$ cat config.mk
export PLATFORM = asap7
export DESIGN_NAME = rptr_empty_level
export DESIGN_NICKNAME = d
export VERILOG_FILES = /design/src/rtl/async_fifo_pkg.sv /design/src/rtl/gray2bin_conv.sv /design/src/rtl/rptr_empty_level.sv
export SDC_FILE = /design/constraint.sdc
export NUM_CORES = 1
export LEC_CHECK = 0
export ABC_AREA = 1
export BUFFER_PORTS_ARGS = -buffer_cell BUFx2_ASAP7_75t_R
export CAP_MARGIN = 40
export CORE_MARGIN = 1
export CORE_UTILIZATION = 50
export CORNER = BC
export CTS_CLUSTER_DIAMETER = 10
export DETAILED_ROUTE_END_ITERATION = 8
export PLACE_DENSITY = 0.76
export SYNTH_ARGS = -nofsm -noshare
export SYNTH_HDL_FRONTEND = slang
export SYNTH_HIERARCHICAL = 1
export SYNTH_MINIMUM_KEEP_SIZE = 0
export SYNTH_SLANG_ARGS = --single-unit
$ cat constraint.sdc
# times in ps, capacitances in fF
create_clock -name rclk -period 380 [get_ports rclk]
set_clock_uncertainty 5 [all_clocks]
set_input_delay 0 -clock rclk [delete_from_list [all_inputs] [get_ports rclk]]
set_output_delay 0 -clock rclk [all_outputs]
set_load 5 [all_outputs]
$ cat src/rtl/async_fifo_pkg.sv
`default_nettype none
// ============================================================================
//  Module      : async_fifo_pkg
//  Description : Shared pointer helpers for the dual-clock Gray-pointer FIFO.
//                Used by the read-side empty/level block and by the write-side
//                full/level block.
//  Revision    : 1.0 - initial release
// ============================================================================
package async_fifo_pkg;

    // Widest pointer the helpers handle. Callers zero-extend into this
    // container and truncate the result back to their own width.
    localparam int MAX_PTR_W = 32;

    // Pointer width for a given RAM address width. The extra MSB tells the
    // full case apart from the empty case.
    function automatic int ptr_w(input int addrsize);
        return addrsize + 1;
    endfunction

    // Binary to Gray. Zero-extension commutes with this conversion, so one
    // 32-bit implementation serves every pointer width.
    function automatic logic [MAX_PTR_W-1:0] bin2gray(input logic [MAX_PTR_W-1:0] ptr);
        return ptr ^ (ptr >> 1);
    endfunction

    // Gray to binary (XOR prefix from the MSB down). Also width-agnostic
    // under zero-extension.
    function automatic logic [MAX_PTR_W-1:0] gray2bin(input logic [MAX_PTR_W-1:0] ptr);
        logic [MAX_PTR_W-1:0] bin;
        bin[MAX_PTR_W-1] = ptr[MAX_PTR_W-1];
        for (int i = MAX_PTR_W - 2; i >= 0; i--) begin
            bin[i] = bin[i+1] ^ ptr[i];
        end
        return bin;
    endfunction

endpackage
`default_nettype wire

$ cat src/rtl/gray2bin_conv.sv
`default_nettype none
// ============================================================================
//  Module      : gray2bin_conv
//  Description : Combinational Gray-to-binary converter (XOR prefix).
//                Converts a synchronised Gray pointer into binary for level
//                arithmetic.
//  Revision    : 1.0 - initial release
// ============================================================================
module gray2bin_conv #(
    parameter int W = 5
) (
    input  logic [W-1:0] gray,
    output logic [W-1:0] bin
);

    // Each binary bit is the XOR of all Gray bits at or above it.
    for (genvar i = 0; i < W; i++) begin : g_bit
        assign bin[i] = ^gray[W-1:i];
    end

endmodule
`default_nettype wire

$ cat src/rtl/rptr_empty_level.sv
`default_nettype none
// ============================================================================
//  Module      : rptr_empty_level
//  Description : Read-domain pointer and flag controller for the dual-clock
//                Gray-pointer asynchronous FIFO. Produces the RAM read
//                address, the Gray read pointer for the write side, and the
//                empty / almost-empty / occupancy outputs. Reads on an empty
//                FIFO are ignored.
//  Config      : define RPTR_UNDERFLOW_EN to add the sticky underflow flag
//                rerr and its clear input rerr_clr.
//  Revision    : 1.0 - initial release
// ============================================================================
module rptr_empty_level
    import async_fifo_pkg::*;
#(
    parameter int ADDRSIZE = 4
) (
    input  logic                rclk,
    input  logic                rrst_n,
    input  logic                rinc,
    input  logic [ADDRSIZE:0]   wptr_q2,
    input  logic [ADDRSIZE:0]   rae_thresh,
    output logic [ADDRSIZE-1:0] read_addr,
    output logic [ADDRSIZE:0]   read_ptr,
    output logic                rempty,
    output logic                ralmost_empty,
    output logic [ADDRSIZE:0]   rlevel
`ifdef RPTR_UNDERFLOW_EN
    ,
    output logic                rerr,
    input  logic                rerr_clr
`endif
);

    localparam int PTR_W = ADDRSIZE + 1;

    // Occupancy of a completely full FIFO, at pointer width.
    localparam logic [PTR_W-1:0] DEPTH = {1'b1, {ADDRSIZE{1'b0}}};

    logic [PTR_W-1:0] rbin;
    logic [PTR_W-1:0] rbinnext;
    logic [PTR_W-1:0] rgraynext;
    logic [PTR_W-1:0] wbin_q2;
    logic [PTR_W-1:0] lvl_raw;
    logic [PTR_W-1:0] lvl_next;
    logic             rd_ok;

    // Write pointer back to binary so the level is a plain subtraction.
    gray2bin_conv #(
        .W (PTR_W)
    ) u_wptr_conv (
        .gray (wptr_q2),
        .bin  (wbin_q2)
    );

    // A read only advances the pointer when something is there to read.
    assign rd_ok     = rinc & ~rempty;
    assign rbinnext  = rbin + {{ADDRSIZE{1'b0}}, rd_ok};
    assign rgraynext = PTR_W'(bin2gray(MAX_PTR_W'(rbinnext)));
    assign lvl_raw   = wbin_q2 - rbinnext;

    // A corrupt synchronised pointer can produce a distance above DEPTH;
    // saturate so downstream logic never sees an impossible occupancy.
    always_comb begin
        lvl_next = lvl_raw;
        if (lvl_raw > DEPTH) begin
            lvl_next = DEPTH;
        end
    end

    assign read_addr = rbin[ADDRSIZE-1:0];

    // Pointer and flag registers, all derived from next-state values so the
    // flags line up with the pointer they describe.
    always_ff @(posedge rclk or negedge rrst_n) begin
        if (!rrst_n) begin
            rbin          <= '0;
            read_ptr      <= '0;
            rempty        <= 1'b1;
            ralmost_empty <= 1'b1;
            rlevel        <= '0;
        end else begin
            rbin          <= rbinnext;
            read_ptr      <= rgraynext;
            rempty        <= (rgraynext == wptr_q2);
            ralmost_empty <= (lvl_next <= rae_thresh);
            rlevel        <= lvl_next;
        end
    end

`ifdef RPTR_UNDERFLOW_EN
    logic underflow;
    assign underflow = rinc & rempty;

    // Sticky underflow flag; a new underflow takes priority over a clear.
    always_ff @(posedge rclk or negedge rrst_n) begin
        if (!rrst_n) begin
            rerr <= 1'b0;
        end else if (underflow) begin
            rerr <= 1'b1;
        end else if (rerr_clr) begin
            rerr <= 1'b0;
        end
    end
`endif

endmodule
`default_nettype wire

### Word-level counts from Yosys, hierarchy flattened

Cells that the tools add are included.

| operators by class | value |
|---|---|
| add/subtract/negate cells | 2 |
| $lt $le $gt $ge | 2 |
| equal/unequal tests | 1 |
| muxes and demuxes | 1 |
| bitwise gates (word level) | 3 |
| reductions and logical operators | 4 |

Operator list:

| kind | count |
|---|---|
| $add 5x1->5 | 1 |
| $eq 5x5->1 | 1 |
| $gt 5x5->1 const B | 1 |
| $le 5x5->1 | 1 |
| $mux 5 | 1 |
| $reduce_xor 5->1 | 1 |
| $sub 5x5->5 | 1 |
| $xor 5x4->5 | 1 |
| $reduce_xor 4->1 | 1 |
| $reduce_xor 3->1 | 1 |
| $reduce_xor 2->1 | 1 |
| $and 1x1->1 | 1 |
| $not 1->1 | 1 |

| word-level totals | value |
|---|---|
| register bits after elaboration | 17 |
| bits of input ports | 13 |
| word-level logic and storage cells | 18 |

### Logic depth before layout (Yosys ltp)

Gate-level depths: netlist of the first run.

| logic depth | value |
|---|---|
| depth in word-level cells | 7 |
| mapped depth | 19 |
| depth with buffers taken out | 19 |

### Hierarchy

The synthesis of the first run kept the hierarchy.

Modules (own cells, without submodules):

| module | times used | cells an instance | area each (µm²) | sequential area each (µm²) |
|---|---|---|---|---|
| rptr_empty_level | 1 | 126 | 17.379 | 6.065 |
| gray2bin_conv | 1 | 19 | 2.012 | 0.000 |

### Least setup slack after synthesis of the first run

OpenSTA, ideal clock, no wires.

| timing | value |
|---|---|
| path type | reg-to-reg |
| start point | register rbin[1] |
| end point | register ralmost_empty |
| setup time | 14.8 ps |
| arrival | 281.2 ps |
| slack | 79.0 ps |
| cell stages (with the launch flop) | 16 |
| path through | DFFASRHQNx1 -> INVx1 -> XOR2x2 -> FAx1 -> INVx1 -> NAND2x1 -> OAI21x1 -> NAND2x1 -> AOI21x1 -> NAND2x1 -> NAND2x1 -> NAND2x1 -> NOR2x1 -> NOR2x1 -> NOR2x1 -> NOR2x2 |

| between the ends | value |
|---|---|
| word-level cells in the longest chain between the ends | 5 |

RTL lines:

| what | RTL line | RTL |
|---|---|---|
| start, declared | rptr_empty_level.sv:40 | `logic [PTR_W-1:0] rbin;` |
| start signal, assigned | rptr_empty_level.sv:83 | `rbin <= rbinnext;` |
| $add 5x1->5 * | rptr_empty_level.sv:58 | `assign rbinnext = rbin + {{ADDRSIZE{1'b0}}, rd_ok};` |
| via rbinnext[1] | rptr_empty_level.sv:41 | `logic [PTR_W-1:0] rbinnext;` |
| $sub 5x5->5 * | rptr_empty_level.sv:60 | `assign lvl_raw = wbin_q2 - rbinnext;` |
| $gt 5x5->1 | rptr_empty_level.sv:66 | `if (lvl_raw > DEPTH) begin` |
| $mux 5 * | rptr_empty_level.sv:66 |  |
| $le 5x5->1 * | rptr_empty_level.sv:86 | `ralmost_empty <= (lvl_next <= rae_thresh);` |
| end signal, assigned | rptr_empty_level.sv:86 |  |
| end, declared | rptr_empty_level.sv:26 | `output logic ralmost_empty,` |

Mark *: on every way through the listed nets, which the timed path passes. The rest lies on a longest branch.

### Worst setup path in the final report of the first run

| timing | value |
|---|---|
| start point | register rempty |
| end point | register ralmost_empty |

| between the ends | value |
|---|---|
| word-level cells in the longest chain between the ends | 7 |

RTL lines:

| what | RTL line | RTL |
|---|---|---|
| start, declared | rptr_empty_level.sv:25 | `output logic rempty,` |
| start signal, assigned | rptr_empty_level.sv:85 | `rempty <= (rgraynext == wptr_q2);` |
| $not 1->1 * | rptr_empty_level.sv:57 | `assign rd_ok = rinc & ~rempty;` |
| $and 1x1->1 * | rptr_empty_level.sv:57 |  |
| $add 5x1->5 * | rptr_empty_level.sv:58 |  |
| via rbinnext[1] | rptr_empty_level.sv:41 |  |
| $sub 5x5->5 * | rptr_empty_level.sv:60 |  |
| $gt 5x5->1 | rptr_empty_level.sv:66 |  |
| $mux 5 * | rptr_empty_level.sv:66 |  |
| $le 5x5->1 * | rptr_empty_level.sv:86 |  |

Marks and branches as above.

==> results of run 1 <==
-- worst max-delay path, cell delays in order (launching register included) --
cell	delay, ps
DFFASRHQNx1	56
NAND2x2	17
NOR2x2	18
XOR2x2	36
FAx1	20
INVx1	19
NAND2x1	15
OAI21x1	9
NAND2x1	9
AOI21x1	15
NOR2x2	17
OAI21x1	19
NOR2x1	11
NOR2x1	10
OAI21x1	7
BUFx2	16
NOR2x2	6
BUFx2	12
-- cells by family after synthesis --
kind of cell,after synthesis
adder cells (fa/ha/maj),2
flip-flops,16
XOR/XNOR,15
other,1
buffers and inverters,37
AO/OA/AOI/OAI,23
AND/OR/NAND/NOR,51
-- routing by layer --
layer / up-vias / GRT usage (%) / routed length, um
M7: - / 0 / 0
M6: 0 / 0 / 0
M5: 0 / 2.26 / 15
M4: 13 / 1.66 / 29
M3: 60 / 13.4 / 154
M2: 698 / 12.7 / 108
M1: 518 / - / -
-- cells in the mapped netlist, drive strengths merged --
cell type   n  area share [%]
INV        36             8.4
AND2        3             1.4
NAND2      18             9.9
NOR2       22              13
DFFASRHQN  16              31
NOR3        2             1.7
AND5        1            0.60
XNOR2       7             5.9
AOI21      13             7.8
FA          2             2.1
XOR2        8             6.6
TIEHI       1            0.23
OAI21      10             6.0
BUF         1            0.38
NAND3       5             4.8
-- registers in the layout, summed over array words and instances, names as in the netlist --
signal / flops
rlevel: 5
ralmost_empty: 1
read_ptr: 4
rempty: 1
rbin: 5
-- through the flow --
step / power, uW / utilization [%] / hold WS (ps)
final: 672 / 66.8 / 0.207
after floorplan: 554 / - / -30.8
after CTS: 677 / 66.8 / 0.753
after global placement: 619 / 63.7 / 1.26
after detailed placement: 625 / 63.7 / 1.42
after global routing: 698 / 66.8 / 0.702
-- worst max-delay path by stage --
stage	from	end	slack (ps)	depth (start not counted)
after floorplan	rbin[1]$_DFF_PN0_	ralmost_empty$_DFF_PN1_	79	15
after global placement	rempty$_DFF_PN1_	ralmost_empty$_DFF_PN1_	73	16
after detailed placement	rempty$_DFF_PN1_	ralmost_empty$_DFF_PN1_	66	16
after CTS	rempty$_DFF_PN1_	ralmost_empty$_DFF_PN1_	47	17
after global routing	rempty$_DFF_PN1_	ralmost_empty$_DFF_PN1_	36	17
final	rempty$_DFF_PN1_	ralmost_empty$_DFF_PN1_	46	17
-- cell type report --
class                   instances  area share, %
multi-input cells              91           47.4
flip-flops and latches         16           24.8
repair buffers                 38           11.3
inverters                      36           6.69
well taps                      44           5.25
tie cells                      16           2.87
clock buffers                   4           1.61
-- power groups by stage --
stage,clock (uW),combinational [uW],sequential (uW)
final,42.4,492,138
after global routing,44.2,514,140
after CTS,42.5,497,138
after detailed placement,0,485,140
after global placement,0,480,139
after floorplan,0,415,138
-- repair_timing --
item,in CTS,in global routing
setup buffers,0,0
hold buffers,10,0
hold endpoints to repair,19,0
==> impl_metrics.ini, run 1 <==
[yosys]
syn_area_sq_um = 19.4
synth-simple-area-share_pct = 31.3
ys_types = 20
synth_comb_area_leader = simple AND/OR/NAND/NOR gates
ys_ff_latch = 16
synth_compound_area_share_pct = 13.8
syn_avg_cell_area_sq_um = 0.134
syn_inst = 145
yosysWarnings = 33
synthXorXnorAreaFrac_pct = 12.5
ys_seq_area_share_pct = 31.3
synth_fa_ha_area_share_pct = 2.11

[pwr]
leakagePower_uw = 0.0128
pwr-share-comb_pct = 73.2
p_int_uw = 334
power.switching_uw = 338
ir_drop_v = 0.00749
power_frac_seq_pct = 20.5
p_per_area_nw_per_um2 = 27500
clkPwrFrac_pct = 6.3
p_sw_share_pct = 50.3

[final_layout]
drive_gt1_share_pct = 39.8
num_antenna_cells = 0
final_nets = 217
fin_cells = 245
layout_commonest_cell = BUFx2
syn_to_final_growth_pct = 25.9
stdcell_area_sq_um = 24.4
seq_area_sq_um = 6.07
final_cell_mix = BUFx2, INVx1, DFFASRHQNx1, TIEHIx1, AOI21x1
multi_input_area_sq_um = 11.6
fillers = 205

[sta]
finalMaxSlewViolations = 0
tightest_slew_ps = 58.2
finalSetupViolCount = 0
finalCritPeriodShare_pct = 87.9
setup_ws_ps = 46.0
clock.fmax_mhz = 2990
finalHoldViolations = 0
min_period_ps = 334
rsz0062_at_grt = false
tns_ps = 0
relSlewSlack_pct = 81.8

[worst_setup_path]
reg2reg_from = rempty$_DFF_PN1_
required_ps = 394
arrival_ps = 348
timing.setup.critical_path_class = reg2reg
start_kind = flip-flop
crit_fanout = 4
timing.rr.end = ralmost_empty$_DFF_PN1_
r2r_cells = 17
reg2reg_slack_ps = 46
worst_setup_path_end_kind = flip-flop

[detailed_routing]
totalWireLength_um = 308
antenna_left = 0
wl_per_cell_um = 1.26
dr.pass1.iters = 2
vias_per_cell = 5.26
drtIter0Drc = 41
via_count = 1289
post-route-drc-count = 0

[placement]
dp.cells = 231
dp_slack_ps = 65.9
place_area_sq_um = 23.3
gp_congestion = 0.468
hpwl_um = 283
port_buffers = 28

[clock_tree]
cts_tree = built
cts_sinks = 16
clk_latency_ps = 32
ctsHtreeMaxLevel = 1
cts_buffers = 3
cts_resized = 0
clockBufferDepth = 2
cts-root-buf = BUFx2
clkSlewWorstSetupHoldPaths_ps = 21

[grt]
overflow = 0
grt_pass1_wl_um = 545
grt_start_max_net_pins = 17
track_usage_pct = 6.17
first_global_vias = 1351

[die]
die-area_sq_um = 67.7
initial_utilization_pct = 53.0
fp-row-count = 22
die_y_um = 8.23
die_x_um = 8.23
ios = 29
core_sq_um = 36.6

[min_path]
worst_hold_path_type = in2async

[flow_run]
cap_violations = 0

[run_status]
outcome = complete, no violations
(Power assumes the default switching activity.)
==> inputs of run 2 (changes only) <==
--- a/config.mk
+++ b/config.mk
@@ -8,12 +8,11 @@
 export ABC_AREA = 1
 export BUFFER_PORTS_ARGS = -buffer_cell BUFx2_ASAP7_75t_R
 export CAP_MARGIN = 40
-export CORE_MARGIN = 1
-export CORE_UTILIZATION = 50
+export CORE_UTILIZATION = 25
 export CORNER = BC
 export CTS_CLUSTER_DIAMETER = 10
 export DETAILED_ROUTE_END_ITERATION = 8
-export PLACE_DENSITY = 0.76
+export PLACE_DENSITY = 0.46
 export SYNTH_ARGS = -nofsm -noshare
 export SYNTH_HDL_FRONTEND = slang
 export SYNTH_HIERARCHICAL = 1
==> impl_metrics.ini, run 2 (synthesized netlist as in run 1, its figures left out) <==
[sta]
tightest_slew_ps = 58.3
finalSetupViolCount = 0
finalHoldViolations = 0
finalCritPeriodShare_pct = 87.2
tns_ps = 0
clock.fmax_mhz = 3020
min_period_ps = 331
finalMaxSlewViolations = 0
relSlewSlack_pct = 81.8
rsz0062_at_grt = false
setup_ws_ps = 48.5

[die]
ios = 29
die-area_sq_um = 117
die_y_um = 10.8
core_sq_um = 75.6
die_x_um = 10.8
initial_utilization_pct = 25.7
fp-row-count = 32

[final_layout]
final_nets = 218
seq_area_sq_um = 6.07
syn_to_final_growth_pct = 28.4
layout_commonest_cell = BUFx2
finish.utilization_pct = 32.9
multi_input_area_sq_um = 11.6
drive_gt1_share_pct = 39.8
num_antenna_cells = 0
final_cell_mix = BUFx2, INVx1, DFFASRHQNx1, TIEHIx1, AOI21x1
top_regs = rbin x5, rlevel x5, read_ptr x4
fillers = 398

[detailed_routing]
via_count = 1247
vias_per_cell = 4.71
post-route-drc-count = 0
wl_per_cell_um = 1.21
totalWireLength_um = 320
dr.pass1.iters = 1
drtIter0Drc = 0
antenna_left = 0

[min_path]
worstHoldPathCells = 6
worst_hold_path_type = in2reg

[worst_setup_path]
start_kind = flip-flop
crit_slowest_cell = DFFASRHQNx1
cpPeakStageDelay_ps = 56
required_ps = 394
timing.setup.critical_path_class = reg2reg
crit_chain = NAND2x2 > NOR2x2 > XOR2x2 > FAx1 > INVx1 > NAND2x1 > OAI21x1 > NAND2x1 > AOI21x1 > NOR2x2 > OAI21x1 > AOI21x1 > INVx1 > OAI21x1 > BUFx2 > NOR2x2 > BUFx2
arrival_ps = 345
crit_fanout = 4
cp_num_buf_inv = 4
worst_setup_path_end_kind = flip-flop
worstSetupPathDepth = 17
cp_top_family = simple AND/OR/NAND/NOR gates
r2r_cells = 17

[pwr]
p_sw_share_pct = 50.9
p_per_area_nw_per_um2 = 26400
power_frac_seq_pct = 20.9
ir_drop_v = 0.00427
leakagePower_uw = 0.0127
p_int_uw = 323
power_uw = 658
power.switching_uw = 335
pwr-share-comb_pct = 74.6
clkPwrFrac_pct = 4.5

[grt]
track_usage_pct = 3.62
first_global_vias = 1206
grt_pass1_wl_um = 537
grt_start_max_net_pins = 17
overflow = 0

[placement]
port_buffers = 28
dp_slack_ps = 67.3
gp_congestion = 0.502
hpwl_um = 291

[clock_tree]
ctsHtreeMaxLevel = 1
clockBufferDepth = 2
cts_buffers = 3
cts_tree = built
cts_sinks = 16
cts_setup_buffers = 0
clk_latency_ps = 32
cts_resized = 0
clkSlewWorstSetupHoldPaths_ps = 20
cts-root-buf = BUFx2
cts_hold_buf = 11

[run_status]
outcome = complete, no violations

[flow_run]
cap_violations = 0
## run 2: cell count changes in the layout (fill, tap and decap cells not counted)
cell,change
BUFx2,+1
BUFx8,-1
## run 2: worst paths after layout
path / end / startpoint / slack, ps
setup reg to reg: ralmost_empty$_DFF_PN1_ / rempty$_DFF_PN1_ / 49
setup / recovery: ralmost_empty$_DFF_PN1_ / rempty$_DFF_PN1_ / 49
max in group asynchronous: ralmost_empty$_DFF_PN1_ / rrst_n / 324
min in group asynchronous: rbin[4]$_DFF_PN0_ / rrst_n / 11
hold reg to reg: rbin[4]$_DFF_PN0_ / rbin[4]$_DFF_PN0_ / 58
hold / removal: ralmost_empty$_DFF_PN1_ / rae_thresh[2] / 6
## run 2: layer usage
metal	wire [um]	global-route usage, %
M7	0	0
M6	0	0
M5	22	1.78
M4	15	0.820
M3	144	7.06
M2	137	8.05
## run 2: power groups by stage
stage	clock [uW]	combinational [uW]	sequential (uW)
6_report	29.8	491	137
5_1_grt	32.6	518	140
4_1_cts	31.0	499	138
3_5_place_dp	0	487	140
3_3_place_gp	0	487	140
2_1_floorplan	0	415	138
## run 2: cell type report
class / instances / area share [%]
clock buffer: 3 / 0.878
inverter: 36 / 6.56
multi-input combinational: 91 / 46.5
sequential: 16 / 24.4
tap: 64 / 7.49
tie: 16 / 2.81
timing repair buffer: 39 / 11.4
## run 2: metrics by stage
step	hold WS (ps)	std cells	cell area, sq um
5_1_grt	4.95	265	24.9
3_5_place_dp	1.33	251	23.9
2_1_floorplan	-30.8	160	20.0
3_3_place_gp	1.39	251	23.9
4_1_cts	4.78	265	24.9
6_report	5.72	265	24.9
## run 2: worst min-delay path, cell delays in order
cell and delay, ps:
BUFx2 13, AOI21x1 8, NAND2x1 6, NOR2x1 9, NOR2x2 8, BUFx2 12
==> inputs of run 3 (changes only) <==
--- a/config.mk
+++ b/config.mk
@@ -8,11 +8,11 @@
 export ABC_AREA = 1
 export BUFFER_PORTS_ARGS = -buffer_cell BUFx2_ASAP7_75t_R
 export CAP_MARGIN = 40
-export CORE_UTILIZATION = 25
+export CORE_UTILIZATION = 35
 export CORNER = BC
 export CTS_CLUSTER_DIAMETER = 10
 export DETAILED_ROUTE_END_ITERATION = 8
-export PLACE_DENSITY = 0.46
+export PLACE_DENSITY = 0.62
 export SYNTH_ARGS = -nofsm -noshare
 export SYNTH_HDL_FRONTEND = slang
 export SYNTH_HIERARCHICAL = 1
==> impl_metrics.ini, run 3 (synthesized netlist as in run 1, its figures left out) <==
[placement]
hpwl_um = 258
gp_congestion = 0.495
dp_slack_ps = 64.9
port_buffers = 28

[final_layout]
final_cell_mix = BUFx2, INVx1, DFFASRHQNx1, TIEHIx1, AOI21x1
top_regs = rbin x5, rlevel x5, read_ptr x4
num_antenna_cells = 0
layout_commonest_cell = BUFx2
fillers = 306
syn_to_final_growth_pct = 26.5
drive_gt1_share_pct = 39.5
final_nets = 217

[worst_setup_path]
arrival_ps = 346
start_kind = flip-flop
crit_end = ralmost_empty$_DFF_PN1_
cpPeakStageDelay_ps = 56
worstSetupPathDepth = 17
timing.rr.end = ralmost_empty$_DFF_PN1_
crit_chain = NAND2x2 > NOR2x2 > XOR2x2 > FAx1 > INVx1 > NAND2x1 > OAI21x1 > NAND2x1 > AOI21x1 > NOR2x2 > OAI21x1 > AOI21x1 > INVx1 > OAI21x1 > BUFx2 > NOR2x2 > BUFx2
worst_setup_path_end_kind = flip-flop
timing.setup.critical_path_class = reg2reg
required_ps = 394
r2r_cells = 17
cp_num_buf_inv = 4
crit_slowest_cell = DFFASRHQNx1
reg2reg_slack_ps = 48
reg2reg_from = rempty$_DFF_PN1_
cp_top_family = simple AND/OR/NAND/NOR gates
startpoint = rempty$_DFF_PN1_
crit_fanout = 4

[clock_tree]
cts_setup_buffers = 0
cts_sinks = 16
cts_tree = built
clockBufferDepth = 2
cts_buffers = 3
cts_hold_buf = 10
cts-root-buf = BUFx2
clk_latency_ps = 31
clkSlewWorstSetupHoldPaths_ps = 20
ctsHtreeMaxLevel = 1
cts_resized = 0

[sta]
setup_ws_ps = 47.7
tightest_slew_ps = 55.7
finalHoldViolations = 0
rsz0062_at_grt = false
relSlewSlack_pct = 82.6
finalCritPeriodShare_pct = 87.5
finalSetupViolCount = 0
tns_ps = 0
min_period_ps = 332
hold-worst-slack_ps = 0.278
clock.fmax_mhz = 3010
finalMaxSlewViolations = 0

[detailed_routing]
post-route-drc-count = 0
drtIter0Drc = 24
vias_per_cell = 4.83
dr.pass1.iters = 2
via_count = 1227
antenna_left = 0
wl_per_cell_um = 1.12
totalWireLength_um = 285

[die]
die_y_um = 9.44
core_sq_um = 53.9
die-area_sq_um = 89.2
ios = 29
initial_utilization_pct = 36.0
fp-row-count = 27
die_x_um = 9.44

[grt]
first_global_vias = 1261
track_usage_pct = 4.41
overflow = 0
grt_pass1_wl_um = 501
grt_start_max_net_pins = 17

[pwr]
leakagePower_uw = 0.0127
ir_drop_v = 0.00384
power_uw = 653
p_per_area_nw_per_um2 = 26600

[run_status]
outcome = complete, no violations

[min_path]
worst_hold_path_type = in2async

[flow_run]
cap_violations = 0
[run 3: stage by stage]
step	area, sq um	cells	util, %
5_1_grt	24.5	254	45.5
3_3_place_gp	23.6	241	43.7
3_5_place_dp	23.6	241	43.7
6_report	24.5	254	45.5
2_1_floorplan	20.0	160	-
4_1_cts	24.5	254	45.5
[run 3: power breakdown]
part	internal, uW	leakage, uW	switching [uW]
clock	10.8	0.000130	18.7
combinational	201	0.0107	286
sequential	111	0.00186	26.0
total	323	0.0127	331
[run 3: cell type report]
cell class	instances	area [sq um]	share of cell area (%)
Multi-Input combinational cell	91	11.6	47.2
Sequential cell	16	6.07	24.7
Timing Repair Buffer	38	2.77	11.3
Inverter	36	1.63	6.65
Tap cell	54	1.57	6.42
Tie cell	16	0.700	2.85
Clock buffer	3	0.219	0.891
[run 3: worst min-delay path: stages]
cell and delay, ps:
BUFx2 10, BUFx2 11, BUFx2 11, BUFx2 29
[run 3: worst min-delay path by stage]
| stage | startpoint | end | slack (ps) | cells past startpoint |
|---|---|---|---|---|
| 2_1_floorplan | rrst_n | ralmost_empty$_DFF_PN1_ | -31 | 0 |
| 5_1_grt | rrst_n | read_ptr[3]$_DFF_PN0_ | 0.3 | 4 |
| 6_report | rrst_n | read_ptr[3]$_DFF_PN0_ | 0.3 | 4 |
| 3_3_place_gp | rrst_n | read_ptr[3]$_DFF_PN0_ | 2 | 1 |
| 4_1_cts | rrst_n | read_ptr[3]$_DFF_PN0_ | 0.7 | 4 |
| 3_5_place_dp | rrst_n | read_ptr[3]$_DFF_PN0_ | 2 | 1 |
[run 3: layer usage]
metal  track usage, %  wire (um)  vias to the layer above
M1                  -          -                      518
M2               9.12        108                      644
M3               8.49        133                       43
M4               1.16         20                       22
M5               2.95         22                        0
M6                  0          0                        0
M7                  0          0                        -
